### src/rtl/six_bit_add_if.sv
// Operand/result bundle for six_bit_add.
// Optional macro SIXBITADD_OVF_EN adds the registered signed-overflow flag ovf.
// master: the block supplying operands and consuming results.
// slave:  the adder itself.
interface six_bit_add_if #(
   parameter int WIDTH = 6
);
   logic [WIDTH-1:0] ain;
   logic [WIDTH-1:0] bin;
   logic [WIDTH-1:0] sum;
   logic             cout;
`ifdef SIXBITADD_OVF_EN
   logic             ovf;

   modport master (
      output ain,
      output bin,
      input  sum,
      input  cout,
      input  ovf
   );

   modport slave (
      input  ain,
      input  bin,
      output sum,
      output cout,
      output ovf
   );
`else
   modport master (
      output ain,
      output bin,
      input  sum,
      input  cout
   );

   modport slave (
      input  ain,
      input  bin,
      output sum,
      output cout
   );
`endif
endinterface

### src/rtl/six_bit_add.sv
// six_bit_add: registered unsigned adder, {cout,sum} = ain + bin.
// Ripple-carry chain of 1-bit full-adder cells feeding one output register.
// No carry-in (c[0] = 0), no enable: a new result is registered every cycle.
// Optional macro SIXBITADD_OVF_EN adds ovf = c[WIDTH] ^ c[WIDTH-1], registered
// alongside sum/cout.
module six_bit_add #(
   parameter int WIDTH = 6
) (
   input  logic          clk,
   input  logic          rst_n,
   six_bit_add_if.slave  bus
);

   logic [WIDTH:0]   c;
   logic [WIDTH-1:0] s;

   // Ripple-carry chain: one full-adder cell per bit, carry rippling upward.
   always_comb begin
      c    = '0;
      s    = '0;
      c[0] = 1'b0;
      for (int i = 0; i < WIDTH; i++) begin
         s[i]   = bus.ain[i] ^ bus.bin[i] ^ c[i];
         c[i+1] = (bus.ain[i] & bus.bin[i]) | (c[i] & (bus.ain[i] ^ bus.bin[i]));
      end
   end

   // Output register: all outputs come from flops; async clear discards any result.
   always_ff @(posedge clk or negedge rst_n) begin
      if (!rst_n) begin
         bus.sum  <= '0;
         bus.cout <= 1'b0;
      end else begin
         bus.sum  <= s;
         bus.cout <= c[WIDTH];
      end
   end

`ifdef SIXBITADD_OVF_EN
   // Two's-complement overflow: carry into the sign bit differs from carry out.
   always_ff @(posedge clk or negedge rst_n) begin
      if (!rst_n) begin
         bus.ovf <= 1'b0;
      end else begin
         bus.ovf <= c[WIDTH] ^ c[WIDTH-1];
      end
   end
`endif

endmodule

### src/flat_wrapper.sv
// flat-port wrapper written by rule: the top's interface ports become plain ports
module six_bit_add_flat 
#(
   parameter int WIDTH = 6
)
  (clk, rst_n, bus_ain, bus_bin, bus_sum, bus_cout);
  six_bit_add_if #(.WIDTH(WIDTH)) bus_i ();
  input  logic clk;
  input  logic rst_n;
  input wire logic [$bits(bus_i.ain)-1:0] bus_ain;
  input wire logic [$bits(bus_i.bin)-1:0] bus_bin;
  output wire logic [$bits(bus_i.sum)-1:0] bus_sum;
  output wire logic [$bits(bus_i.cout)-1:0] bus_cout;
  assign bus_i.ain = bus_ain;
  assign bus_i.bin = bus_bin;
  assign bus_sum = bus_i.sum;
  assign bus_cout = bus_i.cout;
  six_bit_add #(.WIDTH(WIDTH)) u_core (.clk(clk), .rst_n(rst_n), .bus(bus_i));
endmodule
### config.mk
export PLATFORM = asap7
export DESIGN_NAME = six_bit_add_flat
export DESIGN_NICKNAME = d
export VERILOG_FILES = /design/src/rtl/six_bit_add_if.sv /design/src/rtl/six_bit_add.sv /design/src/flat_wrapper.sv
export SDC_FILE = /design/constraint.sdc
export NUM_CORES = 1
export LEC_CHECK = 0
export BUFFER_PORTS_ARGS = -buffer_cell BUFx4_ASAP7_75t_R
export CAP_MARGIN = 20
export CORE_AREA = 1 1 5.1 5.3
export CORNER = WC
export DETAILED_ROUTE_END_ITERATION = 7
export DIE_AREA = 0 0 6.1 6.3
export GPL_TIMING_DRIVEN = 0
export SYNTH_ARGS = -nofsm -noshare
export SYNTH_HDL_FRONTEND = slang
export SYNTH_SLANG_ARGS = --single-unit
### constraint.sdc
# times in ps, capacitances in fF
create_clock -name clk -period 770 [get_ports clk]
set_input_delay 115.5 -clock clk [delete_from_list [all_inputs] [get_ports clk]]
set_output_delay 115.5 -clock clk [all_outputs]
set_load 5 [all_outputs]
==> results by group, run 1 <==
Logic synthesis
  • Yosys cell types: 6
  • Avg Cell Area, Syn: 0.1476 um2
  • Synth Instances: 32
  • YS warnings: 1
  • FF+latch count, synth: 7
  • Seq/Total Area, Yosys: 56.17%
  • Mapped cell area: ~4.7 um2

Cells and area
  • Most common cell after layout, fill and taps aside: BUFx4
  • Fin cells: 92
  • Footprint of the multi-input gates: approximately 1.3 um2
  • Ant. Diodes: 0
  • Commonest cells after routing, fill and taps aside: BUFx4, INVx1, DFFASRHQNx1, TIEHIx1, FAx1
  • Area grow syn2layout: 73.45%
  • Register area: about 2.7 um2
  • NumNets Final: 82
  • Share of cells above drive strength 1: 40.32%
  • Filler Cell Count: approximately 90

Placement
  • Setup WS pre-CTS: 221.0 ps
  • Cell Count Post-Placement: 88
  • Hpwl dp: around 74 um
  • Number of port buffers: 20
  • Placer Congestion: 0.4573

STA
  • Final Cycle Share: 62.62%
  • Final Hold Violating Endpoints: 0
  • Final WS setup: roughly 290 ps
  • Unrepaired setup endpoints after global routing: false
  • Slew HR: 81.64%
  • Fmax: 2.074 GHz
  • Final Setup Violations: 0
  • Setup Total Neg Slack: 0 ps
  • Fin crit period: 482.2 ps
  • Worst Max-Slew Pin Slew: 58.75 ps
  • Fin. max-slew vios: 0

Power and ir drop
  • Leak: roughly 67 nW
  • Peak supply drop: 923.9 uV
  • Total power: 0.00002624 W
  • Power Density: 3202 mW/mm2

Hold path
  • HP Class: input port to async pin

Critical path
  • Crit path DAT: 504 ps
  • CP endpoint kind: flip-flop
  • CP Max Fanout: 2
  • Worst path required time: 792 ps
  • Critical path class: input port to flip-flop
  • Crit path launch type: input port

Flow run
  • Max_cap viols: 0

Clocking
  • CTS tree: built
  • H-tree Lvls: 1
  • Longest Clk Path Bufs: 2
  • Setup Buffers After CTS: 0
  • Clock transition at path regs: 21 ps
  • Root Driver: BUFx2
  • Num CTS Buffers: 3
  • Post-CTS Resized: 0
  • CTS Sinks: 7
  • Post-cts hold buffer count: 0

Die
  • Die Y: 6.300 um
  • Core Rows: 15
  • Initial core utilization: between 20% and 30%
  • Die X-Extent: around 6.1 um
  • Core area: 16.40 um2
  • Die area: 38.43 um2
  • Io pins: 21

Global routing
  • First-pass GRT wire length: approximately 130 um
  • Vias in the first global route: 366
  • Gr ovfl total: 0
  • Tot GR Track Use: 2.914%
  • Pin count of the biggest net entering global routing: 8

Routing
  • Via density: 3.228
  • First-pass DRT Iterations: 2
  • DRC: 0
  • Total Wirelength: 70 um
  • Routed wire per std cell: ~0.76 um
  • Final ANT Viol Nets: 0
  • Vias post-DR: between 200 and 300
  • Initial drt markers: 12

Run status
  • Status: complete, no violations
## layout make-up
| type | count | share of cell area [%] |
|---|---|---|
| clock buffer | 4 | 3.559 |
| inverter | 17 | 9.075 |
| multi-input combinational | 7 | 15.66 |
| sequential | 7 | 32.38 |
| tap | 30 | 10.68 |
| tie | 7 | 3.737 |
| timing repair buffer | 20 | 24.91 |
## through the flow
step                util, %  area [um2]  hold WS, ps
floorplan                 -       4.986        87.25
global placement      48.18       7.902        119.2
detailed placement    48.18       7.902        119.3
CTS                   49.96       8.194        60.04
global route          49.96       8.194        57.32
finish                49.96       8.194        60.30
## sequential cells by signal, summed over array words and instances (netlist names)
| signal | cells |
|---|---|
| u_core.bus.sum | 6 |
| u_core.bus.cout | 1 |
## logic make-up (layout without fill, tap and decap cells)
group	count (synthesis)	after routing	share of synthesized area [%]
xor gates and xnor gates	1	1	3.704
adders and majority gates	5	5	21.60
buffers and inverters	17	41	15.74
DFF	7	7	56.17
other	1	7	0.9259
and+or+nand+nor	1	1	1.852
## report_power, final
group / switching [W] / internal (W) / total (W)
registers: 0.000000349 / 0.00000906 / 0.00000943
logic: 0.00000525 / 0.00000460 / 0.00000990
clock network: 0.00000285 / 0.00000406 / 0.00000691
## Yosys cell counts, drive strengths merged
master	number	share of area, %
TIEHI	1	0.93
FA	5	22
AND2	1	1.9
XOR2	1	3.7
DFFASRHQN	7	56
INV	17	16
## worst max-delay path by stage
stage / from / cells past startpoint / slack, ps / to
6_report: bus_ain[0] / 12 / 288 / u_core.bus.sum[5]$_DFF_PN0_
5_1_grt: bus_ain[0] / 12 / 261 / u_core.bus.sum[5]$_DFF_PN0_
4_1_cts: bus_ain[0] / 12 / 280 / u_core.bus.sum[5]$_DFF_PN0_
3_5_place_dp: bus_ain[0] / 12 / 221 / u_core.bus.sum[5]$_DFF_PN0_
3_3_place_gp: bus_ain[0] / 12 / 229 / u_core.bus.sum[5]$_DFF_PN0_
2_1_floorplan: bus_ain[0] / 11 / 287 / u_core.bus.sum[5]$_DFF_PN0_
## routing by layer
metal	wire, um	track usage, %	part of all wire (%)
M3	29	5.045	41
M6	0	0	0
M5	14	3.808	20
M2	14	3.858	20
M7	0	0	0
M4	11	1.950	16
## critical path, stage by stage
cell and delay, ps:
BUFx4 36, AND2x2 35, FAx1 30, INVx1 26, FAx1 34, INVx1 27, FAx1 33, INVx1 26
FAx1 33, INVx1 27, FAx1 63, INVx1 19
(Power assumes the default switching activity.)
==> run 2: changes to the inputs <==
Clock period 770 ps to 400 ps, I/O delays scaled along.
==> run 2 against run 1 <==
Net effect: the flow now finishes with violations (negative setup slack); hold slack got worse by 56 ps; core utilization is 2.8 points higher; sequential power grew 92%; combinational power up 100%; non-clock buffer count increased by 1; first-iteration DRC count did not move; via count up 2.0%; largest cell class unchanged; highest routed layer unchanged.
==> results by group, run 2 (same netlist as run 1, synthesis figures left out) <==
Run status
  • Status: complete, but fails checks
  • Failing checks: negative setup slack

STA
  • Fmax: roughly 2.5 GHz
  • Fin crit period: 402.6 ps
  • Final WS setup: -2.597 ps (-290.4 ps)
  • Worst Max-Slew Pin Slew: 58.66 ps (-0.09036 ps)
  • Fin. max-slew vios: 0 (unchanged)
  • Final Cycle Share: 100.6%
  • Final Hold Violating Endpoints: 0 (unchanged)
  • Unrepaired setup endpoints after global routing: true
  • Slew HR: 81.67% (about the same)
  • Final Setup Violations: 1 (+1)

Global routing
  • GR peak layer: M3
  • M3 Use GR: 5.207% (+0.16 points)
  • First-pass GRT wire length: 134 um (+0.75%)
  • Pin count of the biggest net entering global routing: 8 (unchanged)
  • Routing usage on M4: 1.950% (unchanged)
  • Gr ovfl total: 0 (unchanged)
  • Tot GR Track Use: 2.934% (+0.019 points)
  • Vias in the first global route: 374 (+2.2%)
  • GR Util M2: 3.962% (+0.10 points)

Hold path
  • HP Class: input port to async pin

Clocking
  • Post-cts hold buffer count: 0 (unchanged)
  • Num CTS Buffers: 3 (unchanged)
  • CTS Sinks: 7 (unchanged)
  • Longest Clk Path Bufs: 2 (unchanged)
  • Clock transition at path regs: 21 ps (about the same)
  • CTS tree: built
  • H-tree Lvls: 1 (unchanged)
  • Root Driver: BUFx2

Cells and area
  • Top Registers: u_core.bus.sum (6), u_core.bus.cout (1)
  • Commonest cells after routing, fill and taps aside: BUFx4, INVx1, DFFASRHQNx1, TIEHIx1
  • Most common cell after layout, fill and taps aside: BUFx4
  • Top reg by flops: u_core.bus.sum
  • Share of cells above drive strength 1: 41.27% (+0.95 points)
  • Area grow syn2layout: 83.02%
  • Largest register FFs: 6 (unchanged)
  • Ant. Diodes: 0 (unchanged)
  • NumNets Final: 83 (+1.2%)
  • Final core occ: 52.71% (+2.8 points)

Critical path
  • Worst path required time: 422 ps (-370 ps)
  • Worst Path Buf+Inv: 6 (unchanged)
  • Critical path class: input port to flip-flop
  • Top delay family on crit path: adder cells
  • Slowest CP cell: FAx1
  • CP endpoint kind: flip-flop
  • Max stage delay on crit path: 63 ps (about the same)
  • CP Max Fanout: 2 (unchanged)
  • Crit path DAT: 425 ps (-80 ps)
  • Worst path cell trace: BUFx12f, AND2x4, FAx1, INVx1, FAx1, INVx1, FAx1, INVx1, FAx1, INVx1, FAx1, INVx1
  • Crit path launch type: input port

Routing
  • Final ANT Viol Nets: 0 (unchanged)
  • First-pass DRT Iterations: 2 (unchanged)
  • Total Wirelength: 72 um (+2.9%)
  • Initial drt markers: 12 (unchanged)
  • DRC: 0 (unchanged)
  • Via density: 3.258 (+0.92%)
  • Vias post-DR: 303 (+2.0%)
  • Routed wire per std cell: 0.7742 um (+1.8%)

Die
  • Die area: 38.43 um2 (unchanged)
  • Core Rows: 15 (unchanged)
  • Initial core utilization: 28.80% (unchanged)
  • Io pins: 21 (unchanged)
  • Die X-Extent: 6.100 um (unchanged)
  • Core area: 16.40 um2 (unchanged)
  • Die Y: 6.300 um (unchanged)

Flow run
  • Max_cap viols: 0 (unchanged)

Power and ir drop
  • Leak: 77.38 nW (+15%)
  • Total power: 0.00005141 W (+96%)
  • Power Density: 5946 mW/mm2 (+86%)
  • Peak supply drop: 1779 uV (+93%)

Placement
  • Placer Congestion: 0.4573 (unchanged)
  • Number of port buffers: 20 (unchanged)
  • Hpwl dp: 73.80 um (unchanged)
run 2: cell count changes in the layout (fill, tap and decap cells not counted):
cell     before  now
AND2x4        0    1
AND2x2        1    0
BUFx12f       0    2
BUFx2         4    5
BUFx4        20   18
run 2: repair_timing:
action,CTS,global route
setup endpoints to repair,1,1
resized for setup,7,0
pin swaps,6,5
setup buffers,1,0
run 2: path summary, 6_finish.rpt:
check | from | endpoint | slack (ps) | depth (start not counted)
max in group asynchronous | rst_n | u_core.bus.sum[1]$_DFF_PN0_ | 380 | 1
setup / recovery | bus_bin[0] | u_core.bus.sum[5]$_DFF_PN0_ | -3 | 12
hold / removal | rst_n | u_core.bus.sum[0]$_DFF_PN0_ | 5 | 1
min in group clk | bus_ain[0] | u_core.bus.sum[0]$_DFF_PN0_ | 12 | 2
run 2: power by group:
part / internal (W) / switching [W] / leakage, nW / total (W)
Clock: 0.00000781 / 0.00000548 / 3.77 / 0.0000133
Combinational: 0.00000973 / 0.0000102 / 56.1 / 0.0000200
Sequential: 0.0000174 / 0.000000671 / 17.5 / 0.0000181
run 2: routing by layer:
metal / part of all wire, % / wire length (um)
M4: 15 / 11
M7: 0 / 0
M6: 0 / 0
M3: 44 / 32
M5: 18 / 13
M2: 19 / 14
run 2: per-stage QoR:
| step | setup WS (ps) | TNS (ps) | hold WS, ps | cells | instance area (um2) |
|---|---|---|---|---|---|
| global placement | -85.16 | -146.4 | 63.74 | 88 | 7.902 |
| global route | -27.91 | -27.91 | 1.824 | 93 | 8.646 |
| CTS | -28.80 | -28.80 | 4.538 | 93 | 8.646 |
| detailed placement | -93.47 | -162.1 | 63.83 | 88 | 7.902 |
| finish | -2.597 | -2.597 | 4.763 | 93 | 8.646 |
| floorplan | -27.82 | -27.82 | 31.75 | 38 | 4.986 |
run 2: area by class of cell:
cell class | instances | area (um2)
inverters | 17 | 0.7436
multi-input cells | 7 | 1.341
tie cells | 7 | 0.3062
repair buffers | 21 | 2.435
clock buffers | 4 | 0.2916
flip-flops and latches | 7 | 2.654
fillers | 87 | 7.757
well taps | 30 | 0.8748
==> run 3: changes to the inputs <==
Settings changed: RECOVER_POWER set to 50.
Clock period 400 ps to 380 ps, I/O delays scaled along.
==> run 3 against run 2 <==
Net effect: the flow still finishes with violations (negative setup slack); final cell count up 1.1%; via count up 0.66%; highest routed layer unchanged; critical path depth unchanged; routed wire length up 1.4%; largest cell class unchanged; critical path type unchanged; sequential cell count unchanged; sequential share of layout area down 0.26 points; hold slack better by 4.7 ps; first-iteration DRC count unchanged.
==> results by group, run 3 (same netlist as run 1, synthesis figures left out) <==
Placement
  • Cell Count Post-Placement: 88 (unchanged)
  • Number of port buffers: 20 (unchanged)
  • Hpwl dp: 73.80 um (unchanged)
  • Placer Congestion: 0.4573 (unchanged)

Global routing
  • Gr ovfl total: 0 (unchanged)
  • Vias in the first global route: 374 (unchanged)
  • Pin count of the biggest net entering global routing: 8 (unchanged)
  • Tot GR Track Use: 2.934% (unchanged)
  • First-pass GRT wire length: 134 um (unchanged)

Die
  • Core area: 16.40 um2 (unchanged)
  • Core Rows: 15 (unchanged)
  • Die X-Extent: 6.100 um (unchanged)
  • Die Y: 6.300 um (unchanged)
  • Die area: 38.43 um2 (unchanged)
  • Io pins: 21 (unchanged)
  • Initial core utilization: 28.80% (unchanged)

Critical path
  • Crit path DAT: 421 ps (-3 ps)
  • Crit path launch type: input port
  • Critical path class: input port to flip-flop
  • Worst path required time: 402 ps (-20 ps)
  • CP endpoint kind: flip-flop
  • CP Max Fanout: 2 (unchanged)

Cells and area
  • Commonest cells after routing, fill and taps aside: BUFx4, INVx1, DFFASRHQNx1, TIEHIx1, BUFx2
  • Top reg by flops: u_core.bus.sum
  • Final core occ: 53.16% (+0.44 points)
  • Share of cells above drive strength 1: 42.19% (+0.92 points)
  • NumNets Final: 84 (+1.2%)
  • Most common cell after layout, fill and taps aside: BUFx4
  • Filler Cell Count: 86 (-1.1%)
  • Largest register FFs: 6 (unchanged)
  • Area grow syn2layout: 84.56%
  • Ant. Diodes: 0 (unchanged)
  • Fin cells: 94 (+1.1%)
  • Top Registers: u_core.bus.sum (6), u_core.bus.cout (1)

Routing
  • Top Layer Used: M5
  • First-pass DRT Iterations: 2 (unchanged)
  • Vias post-DR: 305 (+0.66%)
  • DRC: 0 (unchanged)
  • Routed wl M4: 11 um (unchanged)
  • Final ANT Viol Nets: 0 (unchanged)
  • Routed wire per std cell: 0.7766 um (+0.31%)
  • Via density: 3.245 (-0.41%)
  • Initial drt markers: 12 (unchanged)
  • WL M2: 14 um (unchanged)
  • DR WL M3: 33 um (+3.1%)
  • Total Wirelength: 73 um (+1.4%)

Power and ir drop
  • Clock power frac: 25.8% (about the same)
  • Internal: 0.00003693 W (+5.6%)
  • Power Density: 6222 mW/mm2 (+4.6%)
  • Peak supply drop: 1873 uV (+5.3%)
  • Comb pwr share: 39.0% (about the same)
  • Sequential Power Share: 35.2% (about the same)
  • NetSw: 0.00001725 W (+5.5%)
  • Leak: 78.32 nW (+1.2%)
  • Sw Ratio: 31.79% (about the same)

Clocking
  • CTS Sinks: 7 (unchanged)
  • Root Driver: BUFx2
  • Clock transition at path regs: 21 ps (about the same)
  • Num CTS Buffers: 3 (unchanged)
  • H-tree Lvls: 1 (unchanged)
  • CTS tree: built
  • Longest Clk Path Bufs: 2 (unchanged)

Run status
  • Failing checks: negative setup slack
  • Status: complete, but fails checks

STA
  • Slew HR: 81.67% (unchanged)
  • Final Hold Violating Endpoints: 0 (unchanged)
  • Final WS setup: -19.28 ps (-16.68 ps)
  • Fmax: between 2 and 3 GHz
  • Unrepaired setup endpoints after global routing: true
  • Fin. max-slew vios: 0 (unchanged)
  • Fin crit period: ~400 ps
  • Worst Max-Slew Pin Slew: 58.66 ps (unchanged)
  • Final Setup Violations: 1 (unchanged)
  • Setup Total Neg Slack: -19.28 ps (-16.68 ps)
  • Final Cycle Share: 105.1%

Flow run
  • Max_cap viols: 0 (unchanged)

Hold path
  • HP Class: input port to flip-flop
run 3: cell count changes in the layout (fill, tap and decap cells not counted):
cell   before  now
BUFx2       5    6
run 3: area by class of cell:
type | instances | area [um2] | share of cell area [%]
Clock buffer | 4 | 0.2916 | 3.344
Tap cell | 30 | 0.8748 | 10.03
Sequential cell | 7 | 2.654 | 30.43
Inverter | 17 | 0.7436 | 8.528
Multi-Input combinational cell | 7 | 1.341 | 15.38
Tie cell | 7 | 0.3062 | 3.512
Timing Repair Buffer | 22 | 2.508 | 28.76
run 3: through the flow:
stage               hold WS, ps    power, W  setup slack, ps  cell area [um2]
finish                    9.423  0.00005425           -19.28            8.719
global route              6.053  0.00005623           -44.91            8.719
CTS                       1.538  0.00005457           -45.80            8.646
detailed placement        60.83  0.00003968           -110.5            7.902
global placement          60.74  0.00003944           -102.2            7.902
floorplan                 28.75  0.00003039           -44.82            4.986
run 3: critical path: stages:
cell     delay, ps
BUFx12f         19
AND2x4          28
FAx1            28
INVx1           26
FAx1            34
INVx1           27
FAx1            33
INVx1           26
FAx1            33
INVx1           27
FAx1            63
INVx1           19
run 3: timing repair:
item                                    4_1_cts  5_1_grt
endpoints found under the setup margin        2        2
endpoints found under the hold margin         0        3
setup buffers                                 1        0
hold buffers                                  0        1
gates resized for setup                       7        0
pin swaps                                     6        5
run 3: final timing paths:
path | startpoint | endpoint | slack (ps) | cells past startpoint
min in group asynchronous | rst_n | u_core.bus.sum[0]$_DFF_PN0_ | 25 | 2
setup / recovery | bus_bin[0] | u_core.bus.sum[5]$_DFF_PN0_ | -19 | 12
hold / removal | bus_ain[0] | u_core.bus.sum[0]$_DFF_PN0_ | 9 | 2
max in group asynchronous | rst_n | u_core.bus.sum[1]$_DFF_PN0_ | 340 | 2
run 3: power groups by stage:
stage          sequential (W)  clock (W)  combinational [W]
2_1_floorplan       0.0000194          0          0.0000110
3_3_place_gp        0.0000194          0          0.0000201
3_5_place_dp        0.0000194          0          0.0000203
4_1_cts             0.0000191  0.0000141          0.0000214
5_1_grt             0.0000192  0.0000148          0.0000222
6_report            0.0000191  0.0000140          0.0000212
run 3: per-layer routing:
metal | vias to the layer above | GRT usage (%)
M7 | - | 0
M6 | 0 | 0
M5 | 0 | 3.591
M4 | 13 | 1.950
M3 | 24 | 5.207
M2 | 146 | 3.962
M1 | 122 | -
